[src/rtl/mont_const_gen.sv]
// mont_const_gen: computes the Montgomery constants R mod m and R^2 mod m
// (R = 2^K) for an odd modulus m >= 3 by 2K modular doubling steps.
//
// Optional feature: define MONT_CONST_CACHE_EN to keep a result-valid flag.
// A start for the same modulus as the last successful run then skips the
// iteration and answers in one cycle with the outputs untouched.
module mont_const_gen #(
    parameter int K = 8
) (
    input  logic         clk,
    input  logic         rst_n,
    input  logic         start,
    input  logic [K-1:0] m,
    output logic [K-1:0] R_mod_m,
    output logic [K-1:0] R2_mod_m,
    output logic         busy,
    output logic         done,
    output logic         err
);

    localparam int IW = $clog2(2 * K);
    localparam logic [IW-1:0] LAST_R  = IW'(K - 1);
    localparam logic [IW-1:0] LAST_R2 = IW'(2 * K - 1);

    typedef enum logic [1:0] {
        IDLE = 2'd0,
        RUN  = 2'd1,
        DONE = 2'd2
    } state_t;

    state_t        state_q, state_d;
    logic [K-1:0]  m_q, m_d;
    logic [K-1:0]  r_q, r_d;
    logic [IW-1:0] i_q, i_d;
    logic [K-1:0]  rm_q, rm_d;
    logic [K-1:0]  r2_q, r2_d;
    logic          err_q, err_d;

    logic          accept;
    logic          m_invalid;
    logic          last_step;
    logic          cache_hit;
    logic [K:0]    t;
    logic [K:0]    m_ext;
    logic [K-1:0]  r_step;

    assign accept    = (state_q == IDLE) && start;
    assign m_invalid = ~m[0] || (m < K'(3));
    assign last_step = (state_q == RUN) && (i_q == LAST_R2);

    // One doubling step: r < m_q keeps 2r < 2m_q, so a single subtract
    // brings the result back into range.
    assign t      = {r_q, 1'b0};
    assign m_ext  = {1'b0, m_q};
    assign r_step = K'((t >= m_ext) ? (t - m_ext) : t);

`ifdef MONT_CONST_CACHE_EN
    logic valid_q, valid_d;

    assign cache_hit = valid_q && (m == m_q);

    // Result-valid flag: set by a completed run, dropped by a rejected modulus.
    always_comb begin
        valid_d = valid_q;
        if (accept && m_invalid) begin
            valid_d = 1'b0;
        end else if (last_step) begin
            valid_d = 1'b1;
        end
    end

    // Cache flag register.
    always_ff @(posedge clk) begin
        if (!rst_n) begin
            valid_q <= 1'b0;
        end else begin
            valid_q <= valid_d;
        end
    end
`else
    assign cache_hit = 1'b0;
`endif

    // Next-state and datapath update for the IDLE/RUN/DONE sequence.
    always_comb begin
        state_d = state_q;
        m_d     = m_q;
        r_d     = r_q;
        i_d     = i_q;
        rm_d    = rm_q;
        r2_d    = r2_q;
        err_d   = err_q;
        case (state_q)
            IDLE: begin
                if (start) begin
                    m_d   = m;
                    err_d = 1'b0;
                    if (m_invalid) begin
                        err_d   = 1'b1;
                        rm_d    = '0;
                        r2_d    = '0;
                        state_d = DONE;
                    end else if (cache_hit) begin
                        state_d = DONE;
                    end else begin
                        r_d     = K'(1);
                        i_d     = '0;
                        state_d = RUN;
                    end
                end
            end
            RUN: begin
                r_d = r_step;
                i_d = i_q + IW'(1);
                if (i_q == LAST_R) begin
                    rm_d = r_step;
                end
                if (i_q == LAST_R2) begin
                    r2_d    = r_step;
                    state_d = DONE;
                end
            end
            DONE: begin
                state_d = IDLE;
            end
            default: begin
                state_d = IDLE;
            end
        endcase
    end

    // State and datapath registers; reset clears everything.
    always_ff @(posedge clk) begin
        if (!rst_n) begin
            state_q <= IDLE;
            m_q     <= '0;
            r_q     <= '0;
            i_q     <= '0;
            rm_q    <= '0;
            r2_q    <= '0;
            err_q   <= 1'b0;
        end else begin
            state_q <= state_d;
            m_q     <= m_d;
            r_q     <= r_d;
            i_q     <= i_d;
            rm_q    <= rm_d;
            r2_q    <= r2_d;
            err_q   <= err_d;
        end
    end

    assign R_mod_m  = rm_q;
    assign R2_mod_m = r2_q;
    assign err      = err_q;
    assign busy     = (state_q != IDLE);
    assign done     = (state_q == DONE);

endmodule

[config.mk]
export PLATFORM = asap7
export DESIGN_NAME = mont_const_gen
export DESIGN_NICKNAME = d
export VERILOG_FILES = /design/src/rtl/mont_const_gen.sv
export SDC_FILE = /design/constraint.sdc
export NUM_CORES = 1
export LEC_CHECK = 0
export BUFFER_PORTS_ARGS = -buffer_cell BUFx3_ASAP7_75t_R
export CAP_MARGIN = 10
export CORE_MARGIN = 2
export CORE_UTILIZATION = 45
export CORNER = TC
export CTS_BUF_LIST = BUFx2_ASAP7_75t_R
export DETAILED_ROUTE_END_ITERATION = 10
export GPL_TIMING_DRIVEN = 0
export PLACE_DENSITY = 0.62
export SYNTH_ARGS = -nofsm -noshare
export SYNTH_HDL_FRONTEND = slang
export SYNTH_SLANG_ARGS = --single-unit
[constraint.sdc]
# times in ps, capacitances in fF
create_clock -name clk -period 500 [get_ports clk]
set_input_delay 25 -clock clk [delete_from_list [all_inputs] [get_ports clk]]
set_output_delay 25 -clock clk [all_outputs]
set_load 1 [all_outputs]
**Yosys cells after proc, flatten, opt, wreduce, memory -nomap -nowiden**

Cells that the tools add are included.

- Memories: 0
- Word-level logic and storage cells: 48
- Register bits: 39
- Bits in latches: 0
- Output and inout port bits: 19
- RAM bits: 0
- ROM bits: 0
- Bits of input ports: 11

- Multiplexer cells: 18
- Div/mod/pow operators: 0
- Shifts and indexed selects: 0
- Add/sub/neg operators: 2
- Magnitude comparators: 2
- Multipliers: 0
- Equal/unequal tests: 9
- Reduce and logical (&&, ||, !) cells: 9
- Bitwise logic cells: 1

Operator list:

| operator | number |
|---|---|
| $mux W8 | 7 |
| $pmux W8 S2 | 3 |
| $ge A9 B8 Y1 | 1 |
| $lt A8 B2 Y1 const B | 1 |
| $mux W4 | 2 |
| $pmux W4 S2 | 1 |
| $reduce_and A4 Y1 | 2 |
| $sub A8 B8 Y8 | 1 |
| $mux W2 | 3 |
| $ne A2 B2 Y1 const B | 3 |
| $add A4 B1 Y4 const B | 1 |
| $eq A4 B3 Y1 const B | 1 |
| $eq A4 B4 Y1 const B | 1 |
| $ne A2 B1 Y1 const B | 2 |
| $pmux W2 S2 | 1 |
| $reduce_and A2 Y1 | 2 |
| $reduce_bool A2 Y1 | 2 |
| $reduce_and A3 Y1 | 1 |
| $eq A2 B1 Y1 const B | 1 |
| $eq A2 B2 Y1 const B | 1 |
| $logic_not A2 Y1 | 1 |
| $logic_or A1 B1 Y1 | 1 |
| $mux W1 | 1 |
| $not A1 Y1 | 1 |

**Depth between registers and ports, before layout**

Gate-level depths: netlist of run 1.

- Word-level depth: 5
- Mapped depth: 9
- Depth with buffers taken out: 8

**Worst setup path after synthesis of run 1**

OpenSTA, ideal clock, no wires.

- Kind: reg-to-reg
- Start point: register r_q[2]
- End point: register r2_q[6], in the netlist R2_mod_m[6]
- Data required time: 482.1 ps
- Stages on the path, launching flop included: 9
- Setup time: 17.9 ps
- Buffers on the path: 1
- Setup slack: 180.6 ps
- Period minus slack after synthesis: 319.4 ps
- Arrival: 301.5 ps
- Cells stage by stage: DFFHQNx1 > XNOR2x1 > OA211x2 > AO221x1 > AO211x2 > BUFx6f > OR4x1 > OAI21x1 > OA21x2

- Cells in the longest elaborated chain, start to end: 4
- Elaborated cells on any way between the ends: 5
- Classes of those cells: 1 x add/sub; 1 x order compare; 3 x mux

RTL lines:

| item | line | RTL |
|---|---|---|
| start: declaration | 33 | `logic [K-1:0] r_q, r_d;` |
| start signal: assignment | 145 | `r_q <= r_d;` |
| $sub A8 B8 Y8 / $ge A9 B8 Y1 (equally long branches) | 55 | `assign r_step = K'((t >= m_ext) ? (t - m_ext) : t);` |
| $mux W8 * | 55 |  |
| $mux W8 * | 118 | `if (i_q == LAST_R2) begin` |
| $pmux W8 S2 * | 93 | `case (state_q)` |
| end signal: assignment | 148 | `r2_q <= r2_d;` |
| end: declaration | 36 | `logic [K-1:0] r2_q, r2_d;` |

Mark *: on every way between the ends. The rest lies on a longest branch, timed or not. The select of a mux whose other input is x is not followed.
A chain may end at the register's enable or synchronous reset.

**Worst setup path after layout of run 1**

- Start point: register state_q[0]
- End point: register rm_q[6], in the netlist R_mod_m[6]

- Cells in the longest elaborated chain, start to end: 3
- Elaborated cells on any way between the ends: 8
- Classes of those cells: 4 x eq/ne; 1 x mux; 3 x reduce/logical

RTL lines:

| item | line | RTL |
|---|---|---|
| start: declaration | 31 | `state_t state_q, state_d;` |
| start signal: assignment | 143 | `state_q <= state_d;` |
| $eq A2 B1 Y1 / $logic_not A2 Y1 (equally long branches) | 93 |  |
| $ne A2 B1 Y1 (no line) (tied with other cells) | n/a |  |
| $reduce_and A4 Y1 (no line) | n/a |  |
| end signal: assignment | 147 | `rm_q <= rm_d;` |
| end: declaration | 35 | `logic [K-1:0] rm_q, rm_d;` |

Parallel ways exist; a longest one is shown, timed or not.

==> impl_metrics.json, run 1 <==
{
  "synth.avg_cell_area_um2": 0.127,
  "first_iter_violations": 60,
  "yosysWarnings": 1,
  "m3_usage": 0.112,
  "numCtsBuffers": 5,
  "use_m4": 0.0220,
  "die_area_um2": 155,
  "final.setup_skew_ps": 6.13,
  "cts_max_path_buffers": 2,
  "die_x_um": 12.4,
  "ir_worst_vdd_mv": 1.56,
  "avgRoutedWirePerCell_um": 1.90,
  "finalHoldViolCount": 0,
  "m2_usage": 0.118,
  "fin_tns_setup_ps": 0,
  "mostFrequentLayoutCell": "DFFHQNx1",
  "setup_violations": 0,
  "register_area_um2": 11.4,
  "fmax_mhz": 2800,
  "setup_ws_ps": 142,
  "seqPwrFrac": 0.415,
  "first_pass_iters": 2,
  "path_class": "reg -> reg",
  "rows": 30,
  "end_kind": "flop",
  "drv_cap": 0,
  "drc": 0,
  "post-route-min-period_ps": 358,
  "drv_slew": 0,
  "area_delta_synth_final_pct": 15.4,
  "clkLatencyLatePin_ps": 53,
  "path_max_fanout": 8,
  "swShare": 0.357,
  "busiest_layer": "M2",
  "syn_area_um2": 32.1,
  "grt_max_degree": 12,
  "die_h_um": 12.4,
  "post_cts_resize_count": 0,
  "final_nets": 304,
  "worstMarginPinSlew_ps": 72.3,
  "seq_area_frac_synth": 0.354,
  "hp-class": "in -> reg",
  "grt_pass1_wl_um": 1070,
  "rsz0062_at_grt": "false",
  "post-cts-setup-buffer-count": 0,
  "grt_overflow": 0,
  "viasPerCell": 6.58,
  "arrival_ps": 401,
  "p_int_w": 0.000168,
  "io_pins": 30,
  "n_antenna_cell": 0,
  "htreeDepth": 2,
  "grt_pass1_vias": 2186,
  "async_reset_ff_frac": 0,
  "cts_tree": "built",
  "fill_cells": 379,
  "syn_nets": 265,
  "yosys.area.top_type": "DFFHQNx1",
  "yosys-top-cells-area": "DFFHQNx1 (35%), OA21x2 (6.7%), AND2x2 (6.3%), OA211x2 (5.5%), INVx1 (5.0%)",
  "required_ps": 543,
  "utilization": 0.546,
  "port-buffer-count": 29,
  "finalCritPeriodShare": 0.715,
  "p_comb_frac": 0.432,
  "ant_nets": 0,
  "clock-sinks": 39,
  "vias": 2308,
  "leakage_nw": 34.7,
  "place.gp.congestion": 0.572,
  "status": "finished clean",
  "synth_flop_cell": "DFFHQNx1",
  "relSlewSlack": 0.774,
  "drive_above_1_share": 0.440,
  "place_ws_ps": 147,
  "p_switching_w": 0.0000932,
  "start_util": 0.473,
  "syn_inst": 253,
  "ys_ff_latch": 39,
  "clkPwrFrac": 0.153,
  "clk_pin_slew_ps": 35,
  "post-dp-hpwl_um": 543,
  "coreArea_um2": 67.8,
  "r2r_setup_slack_ps": 142,
  "cp-start-kind": "flop",
  "p_total_w": 0.000262,
  "power.density_nw_per_um2": 7060,
  "cts_root_buf": "BUFx2",
  "synth.distinct_cells": 37,
  "routed_wl_um": 668,
  "grt_usage": 0.0543,
  "most-common-layout-cells": "DFFHQNx1 (39), INVx1 (37), BUFx3 (30)",
  "yosysTopAreaCellShare": 0.354,
  "multiInputGateArea_um2": 18.3
}
[synthesized netlist by cell type, types with 2 or more instances]
library cell / number
OA21x2: 21
AOI22x1: 2
OR3x1: 9
AO21x1: 14
AO32x1: 13
DFFHQNx1: 39
XNOR2x1: 2
INVx1: 37
AND2x2: 23
AND3x1: 10
OR2x2: 5
OAI21x1: 6
XNOR2x2: 9
BUFx2: 7
NAND2x1: 6
AO22x1: 4
OR4x1: 5
OA211x2: 15
XOR2x2: 2
AO221x1: 2
NOR2x1: 6
[state kept, by name (all words and copies together), names as in the netlist]
signal	flops
R_mod_m	8
r_q	8
m_q	8
i_q	4
R2_mod_m	8
err	1
state_q	2
[power groups by stage]
| stage | Sequential [W] | Combinational (W) | Clock [W] |
|---|---|---|---|
| after CTS | 0.000108 | 0.000113 | 0.0000409 |
| final | 0.000108 | 0.000113 | 0.0000401 |
| after global placement | 0.000113 | 0.000112 | 0 |
| after detailed placement | 0.000113 | 0.000112 | 0 |
| after global routing | 0.000109 | 0.000118 | 0.0000438 |
| after floorplan | 0.000112 | 0.0000959 | 0 |
[area by class of cell]
type | instances | area share
multi-input cells | 167 | 0.494
flip-flops and latches | 39 | 0.307
repair buffers | 32 | 0.0744
well taps | 60 | 0.0472
inverters | 38 | 0.0453
plain buffers | 9 | 0.0201
clock buffers | 5 | 0.00984
clock inverters | 1 | 0.00236
[through the flow]
step,hold slack (ps),std cells,cell area [um2]
after detailed placement,54.5,342,36.4
after CTS,7.18,351,37.0
after global placement,54.2,342,36.4
after floorplan,33.2,253,32.1
after global routing,5.70,351,37.0
final,8.75,351,37.0
[cell families after synthesis]
family,after synthesis,share of synthesized area
AOI/OAI and AO/OA,83,0.298
xor gates and xnor gates,13,0.0659
adders and majority gates,2,0.0104
buffers and inverters,47,0.0754
DFF,39,0.354
and+or+nand+nor,69,0.196
[final timing paths]
path	endpoint	cells past startpoint	start
min reg2reg	R_mod_m[4]	2	R_mod_m[4]
max	R_mod_m[6]	7	state_q[0]
min	state_q[1]	3	rst_n
max reg2reg	R_mod_m[6]	7	state_q[0]
[metal layers]
layer | vias up | wire (um)
M7 | - | 0
M6 | 0 | 0
M5 | 0 | 10
M4 | 15 | 51
M3 | 96 | 327
M2 | 1238 | 279
M1 | 959 | -
[timing repair]
item	in CTS	in global routing
setup endpoints to repair	0	0
endpoints found under the hold margin	3	0
hold buffers	3	0
[critical path, stage by stage (launching register included)]
cell      delay (ps)
DFFHQNx1          81
INVx1             34
AND2x2            41
AND5x1            67
OAI21x1           39
OR4x1             49
OAI21x1           10
OA21x2            23
Power figures use the tool's default switching activity.
==> inputs of run 2 (changes only) <==
--- a/config.mk
+++ b/config.mk
@@ -5,6 +5,7 @@
 export SDC_FILE = /design/constraint.sdc
 export NUM_CORES = 1
 export LEC_CHECK = 0
+export ABC_AREA = 1
 export BUFFER_PORTS_ARGS = -buffer_cell BUFx3_ASAP7_75t_R
 export CAP_MARGIN = 10
 export CORE_MARGIN = 2
@@ -13,7 +14,7 @@
 export CTS_BUF_LIST = BUFx2_ASAP7_75t_R
 export DETAILED_ROUTE_END_ITERATION = 10
 export GPL_TIMING_DRIVEN = 0
-export PLACE_DENSITY = 0.62
+export PLACE_DENSITY = 0.64
 export SYNTH_ARGS = -nofsm -noshare
 export SYNTH_HDL_FRONTEND = slang
 export SYNTH_SLANG_ARGS = --single-unit
==> constraint.sdc (replaced) <==
# times in ps, capacitances in fF
create_clock -name clk -period 300 [get_ports clk]
set_input_delay 15 -clock clk [delete_from_list [all_inputs] [get_ports clk]]
set_output_delay 15 -clock clk [all_outputs]
set_load 1 [all_outputs]
==> run 2 against run 1 <==
Die area is 8.3% higher; area after synthesis is 12% higher; utilization is 3.0 points higher; sequential share of layout area is 4.8 points lower; via count is 7.8% higher; worst setup slack worse by 130 ps; non-clock buffer count is 34 higher; cell count is 23% higher; critical path type unchanged; largest cell class unchanged.
==> impl_metrics.json, run 2 <==
{
  "status": "finished clean",
  "async_reset_ff_frac": 0,
  "hold_end": "R2_mod_m[0]",
  "cts_tree": "built",
  "setup_ws_ps": 8.56,
  "mostFrequentLayoutCell": "BUFx3",
  "cts_root_buf": "BUFx2",
  "p_int_w": 0.000468,
  "first_iter_violations": 67,
  "start_util": 0.471,
  "final.setup_skew_ps": 5.46,
  "drv_cap": 0,
  "dpl_cell_area_um2": 40.5,
  "synth_most_common_cell": "INVx1",
  "viasPerCell": 5.76,
  "die_h_um": 13.0,
  "path_max_fanout": 8,
  "fill_cells": 456,
  "yosys-top-cells-area": "DFFHQNx1 (32%), AOI21x1 (14%), NAND2x1 (9.5%), OAI21x1 (9.1%), OA21x2 (6.5%)",
  "yosys.area.top_type": "DFFHQNx1",
  "io_pins": 30,
  "drv_slew": 0,
  "clkLatencyLatePin_ps": 55,
  "place_inst": 388,
  "port-buffer-count": 29,
  "r2r-start": "r_q[2]",
  "multiInputGateArea_um2": 21.4,
  "worstHoldStart": "rst_n",
  "numCtsBuffers": 5,
  "hp-class": "in -> reg",
  "grt_max_degree": 14,
  "clock-sinks": 39,
  "clkPwrFrac": 0.089,
  "swShare": 0.463,
  "place_ws_ps": -8.73,
  "final_nets": 379,
  "path_class": "reg -> reg",
  "p_switching_w": 0.000403,
  "register_area_um2": 11.4,
  "fin_tns_setup_ps": 0,
  "r2r_cells": 8,
  "drive_above_1_share": 0.386,
  "p_comb_frac": 0.644,
  "syn_area_um2": 36.1,
  "synth_flop_cell": "DFFHQNx1",
  "fmax_mhz": 3430,
  "post-route-min-period_ps": 291,
  "r2r_setup_slack_ps": 9,
  "finalCritPeriodShare": 0.971,
  "ys_ff_latch": 39,
  "rows": 32,
  "clk_pin_slew_ps": 40,
  "ant_nets": 0,
  "arrival_ps": 332,
  "leakage_nw": 39.5,
  "rr_endpoint": "R_mod_m[0]",
  "seq_area_frac_synth": 0.315,
  "die_area_um2": 168,
  "ir_worst_vdd_mv": 6.61,
  "post_layout_nonfiller_instances": 432,
  "place.gp.congestion": 0.556,
  "synth_top_cells_by_count": "INVx1 (45), AOI21x1 (44), DFFHQNx1 (39), NAND2x1 (39), OAI21x1 (28)",
  "grt_usage": 0.0518,
  "grt_overflow": 0,
  "coreArea_um2": 76.5,
  "cp-start-kind": "flop",
  "end_kind": "flop",
  "worstMarginPinSlew_ps": 96.1,
  "die_x_um": 13.0,
  "yosysWarnings": 1,
  "relSlewSlack": 0.700,
  "power.density_nw_per_um2": 19800,
  "avgRoutedWirePerCell_um": 1.56,
  "grt_pass1_wl_um": 1130,
  "yosysTopAreaCellShare": 0.315,
  "first_pass_iters": 2,
  "seqPwrFrac": 0.267,
  "finalHoldViolCount": 0,
  "drc": 0,
  "fin_area_um2": 44.1,
  "n_antenna_cell": 0,
  "setup_violations": 0,
  "most-common-layout-cells": "BUFx3 (50), AOI21x1 (44), INVx1 (43)",
  "whs_ps": 3.41,
  "post-dp-hpwl_um": 541,
  "htreeDepth": 2,
  "grt_pass1_vias": 2421,
  "synth.avg_cell_area_um2": 0.122,
  "syn_nets": 307,
  "required_ps": 341,
  "area_delta_synth_final_pct": 22.4,
  "routed_wl_um": 673,
  "synth.distinct_cells": 28,
  "cts_max_path_buffers": 2,
  "vias": 2487,
  "syn_inst": 295,
  "hold-path-cell-count": 4
}
-- run 2: cell types whose count changed after synthesis, sizes merged, moves of 13 or more --
cell   delta
INV      +13
NOR2     +15
OA211    -15
NAND2    +34
AOI21    +43
OAI21    +22
AND2     -18
AO32     -13
-- run 2: cell families (layout without fill, tap and decap cells) --
kind of cell / after synthesis / in the layout / synth area share
buf+inv: 61 / 134 / 0.0930
compound gates: 100 / 100 / 0.314
simple gates: 79 / 79 / 0.204
xor+xnor: 15 / 15 / 0.0675
flops: 39 / 39 / 0.315
fa+ha+maj: 1 / 1 / 0.00566
-- run 2: timing repair --
item,CTS,global route
pin swaps,1,3
gates resized for setup,0,9
setup endpoints to repair,23,24
setup buffers,3,16
hold buffers,18,0
hold endpoints to repair,9,0
-- run 2: area by class of cell --
class,instances,share of cell area
flip-flops and latches,39,0.259
repair buffers,66,0.126
well taps,64,0.0423
multi-input cells,195,0.485
plain buffers,9,0.0192
clock buffers,5,0.00826
clock inverters,3,0.00529
inverters,51,0.0545
-- run 2: power groups by stage --
stage / Combinational (W) / Sequential (W) / Clock [W]
2_1_floorplan: 0.000450 / 0.000240 / 0
3_3_place_gp: 0.000516 / 0.000243 / 0
3_5_place_dp: 0.000519 / 0.000243 / 0
4_1_cts: 0.000546 / 0.000234 / 0.0000788
5_1_grt: 0.000592 / 0.000235 / 0.0000835
6_report: 0.000561 / 0.000233 / 0.0000773
-- run 2: critical path: stages (launching register included) --
cell	delay (ps)
DFFHQNx1	81
XNOR2x1	39
AND2x4	29
INVx3	8
OAI21x1	21
AOI21x1	16
BUFx6f	24
OR3x1	40
AOI21x1	16
-- run 2: per-stage QoR --
step | util | total power, W
6_report | 0.577 | 0.000871
5_1_grt | 0.577 | 0.000910
4_1_cts | 0.558 | 0.000859
3_5_place_dp | 0.529 | 0.000762
3_3_place_gp | 0.529 | 0.000759
2_1_floorplan | - | 0.000690
-- run 2: worst max path at each step --
stage | from | endpoint | slack, ps | cells after the start
after floorplan | r_q[2] | r_q[0] | 19 | 7
after global placement | r_q[3] | R2_mod_m[0] | -8 | 8
after detailed placement | r_q[3] | R_mod_m[0] | -9 | 8
after CTS | r_q[0] | r_q[7] | 1 | 10
after global routing | m_q[4] | r_q[7] | -0.4 | 10
final | r_q[2] | R_mod_m[0] | 9 | 8
-- run 2: metal layers --
| layer | track usage | vias up | share of wire | wire length, um |
|---|---|---|---|---|
| M1 | - | 1076 | - | - |
| M2 | 0.115 | 1320 | 0.42 | 285 |
| M3 | 0.104 | 71 | 0.49 | 328 |
| M4 | 0.0219 | 20 | 0.065 | 44 |
| M5 | 0.0102 | 0 | 0.024 | 16 |
| M6 | 0 | 0 | 0 | 0 |
| M7 | 0 | - | 0 | 0 |
==> inputs of run 3 (changes only) <==
--- a/config.mk
+++ b/config.mk
@@ -15,6 +15,7 @@
 export DETAILED_ROUTE_END_ITERATION = 10
 export GPL_TIMING_DRIVEN = 0
 export PLACE_DENSITY = 0.64
+export RECOVER_POWER = 100
 export SYNTH_ARGS = -nofsm -noshare
 export SYNTH_HDL_FRONTEND = slang
 export SYNTH_SLANG_ARGS = --single-unit
==> run 3 against run 2 <==
Non-clock buffer count unchanged; global-route usage unchanged; die area unchanged; sequential share of layout area up 0.17 points; cell count stayed put; sequential power about the same; via count is 0.20% lower; worst setup slack got worse by 0.14 ps; clock power hardly changed; hold slack hardly changed; clock-buffer cell count stayed put; utilization fell by 0.38 points.
==> impl_metrics.json, run 3 (synthesis results as in run 2) <==
{
  "final_nets": 379,
  "die_x_um": 13.0,
  "m2_length_um": 287,
  "mostFrequentLayoutCell": "BUFx2",
  "clkLatencyLatePin_ps": 55,
  "seqPwrFrac": 0.269,
  "ant_nets": 0,
  "finalCritPeriodShare": 0.972,
  "finalHoldViolCount": 0,
  "die_area_um2": 168,
  "start_util": 0.471,
  "numCtsBuffers": 5,
  "power.density_nw_per_um2": 19800,
  "path_max_fanout": 8,
  "grt_overflow": 0,
  "drive_above_1_share": 0.383,
  "post-route-min-period_ps": 292,
  "area_delta_synth_final_pct": 21.6,
  "drv_slew": 0,
  "leakage_nw": 38.5,
  "relSlewSlack": 0.699,
  "rows": 32,
  "n_antenna_cell": 0,
  "drv_cap": 0,
  "dr_wl_m3_um": 330,
  "hp-class": "in -> reg",
  "p_switching_w": 0.000403,
  "first_pass_iters": 2,
  "cp-start-kind": "flop",
  "coreArea_um2": 76.5,
  "drc": 0,
  "arrival_ps": 332,
  "post-dp-hpwl_um": 541,
  "whs_ps": 3.45,
  "first_iter_violations": 69,
  "p_comb_frac": 0.642,
  "dpl_cell_area_um2": 40.5,
  "grt_pass1_wl_um": 1130,
  "clkPwrFrac": 0.089,
  "fill_cells": 464,
  "place_ws_ps": -8.73,
  "cts_tree": "built",
  "fin_area_um2": 43.8,
  "end_kind": "flop",
  "die_h_um": 13.0,
  "dr_wl_m4_um": 42,
  "io_pins": 30,
  "setup_ws_ps": 8.42,
  "setup_violations": 0,
  "most-common-layout-cells": "BUFx2 (46), AOI21x1 (44), INVx1 (43)",
  "status": "finished clean",
  "grt_usage": 0.0518,
  "required_ps": 341,
  "vias": 2482,
  "htreeDepth": 2,
  "path_class": "reg -> reg",
  "p_total_w": 0.000866,
  "cts_root_buf": "BUFx2",
  "cts_max_path_buffers": 2,
  "final.setup_skew_ps": 5.37,
  "fmax_mhz": 3430,
  "worstMarginPinSlew_ps": 96.3,
  "top_layer": "M5",
  "clk_pin_slew_ps": 40,
  "utilization": 0.573,
  "place.gp.congestion": 0.556,
  "routed_wl_um": 676,
  "avgRoutedWirePerCell_um": 1.56,
  "swShare": 0.466,
  "ir_worst_vdd_mv": 6.61,
  "p_int_w": 0.000463,
  "grt_pass1_vias": 2421,
  "grt_max_degree": 14,
  "clock-sinks": 39,
  "port-buffer-count": 29,
  "viasPerCell": 5.75
}
[run 3: power by group through the flow]
stage / Sequential, W / Combinational [W] / Clock, W
after detailed placement: 0.000243 / 0.000519 / 0
after global placement: 0.000243 / 0.000516 / 0
after floorplan: 0.000240 / 0.000450 / 0
after CTS: 0.000234 / 0.000546 / 0.0000788
after global routing: 0.000235 / 0.000586 / 0.0000835
final: 0.000233 / 0.000556 / 0.0000773
[run 3: final timing paths]
path	start	to	slack (ps)	cells after the start
max	r_q[2]	R_mod_m[0]	8	8
min	rst_n	R2_mod_m[0]	3	4
max reg2reg	r_q[2]	R_mod_m[0]	8	8
min reg2reg	err	err	58	1
[run 3: stage by stage]
| stage | std cells | TNS, ps |
|---|---|---|
| after global placement | 388 | -26.2 |
| after floorplan | 295 | 0 |
| final | 432 | 0 |
| after detailed placement | 388 | -31.5 |
| after global routing | 432 | -0.381 |
| after CTS | 417 | 0 |
[run 3: area by class of cell]
type	instances	area, um2	share of cell area
multi-input cells	195	21.4	0.488
flip-flops and latches	39	11.4	0.261
repair buffers	66	5.29	0.121
inverters	51	2.41	0.0549
well taps	64	1.87	0.0426
plain buffers	9	0.846	0.0193
clock buffers	5	0.365	0.00832
clock inverters	3	0.233	0.00532
[run 3: what timing repair did]
action                                  4_1_cts  5_1_grt
hold buffers                                 18        0
endpoints found under the hold margin         9        0
setup buffers                                 3       16
pin swaps                                     1        3
endpoints found under the setup margin       23       24
resized for setup                             0        9
[run 3: critical path: stages, from the launching register on]
cell      delay (ps)
DFFHQNx1          81
XNOR2x1           39
AND2x4            29
INVx3              8
OAI21x1           21
AOI21x1           16
BUFx6f            24
OR3x1             40
AOI21x1           16
[run 3: per-layer routing]
metal,track usage,vias up
M7,0,-
M6,0,0
M5,0.0102,0
M4,0.0219,18
M3,0.104,68
M2,0.115,1320
M1,-,1076
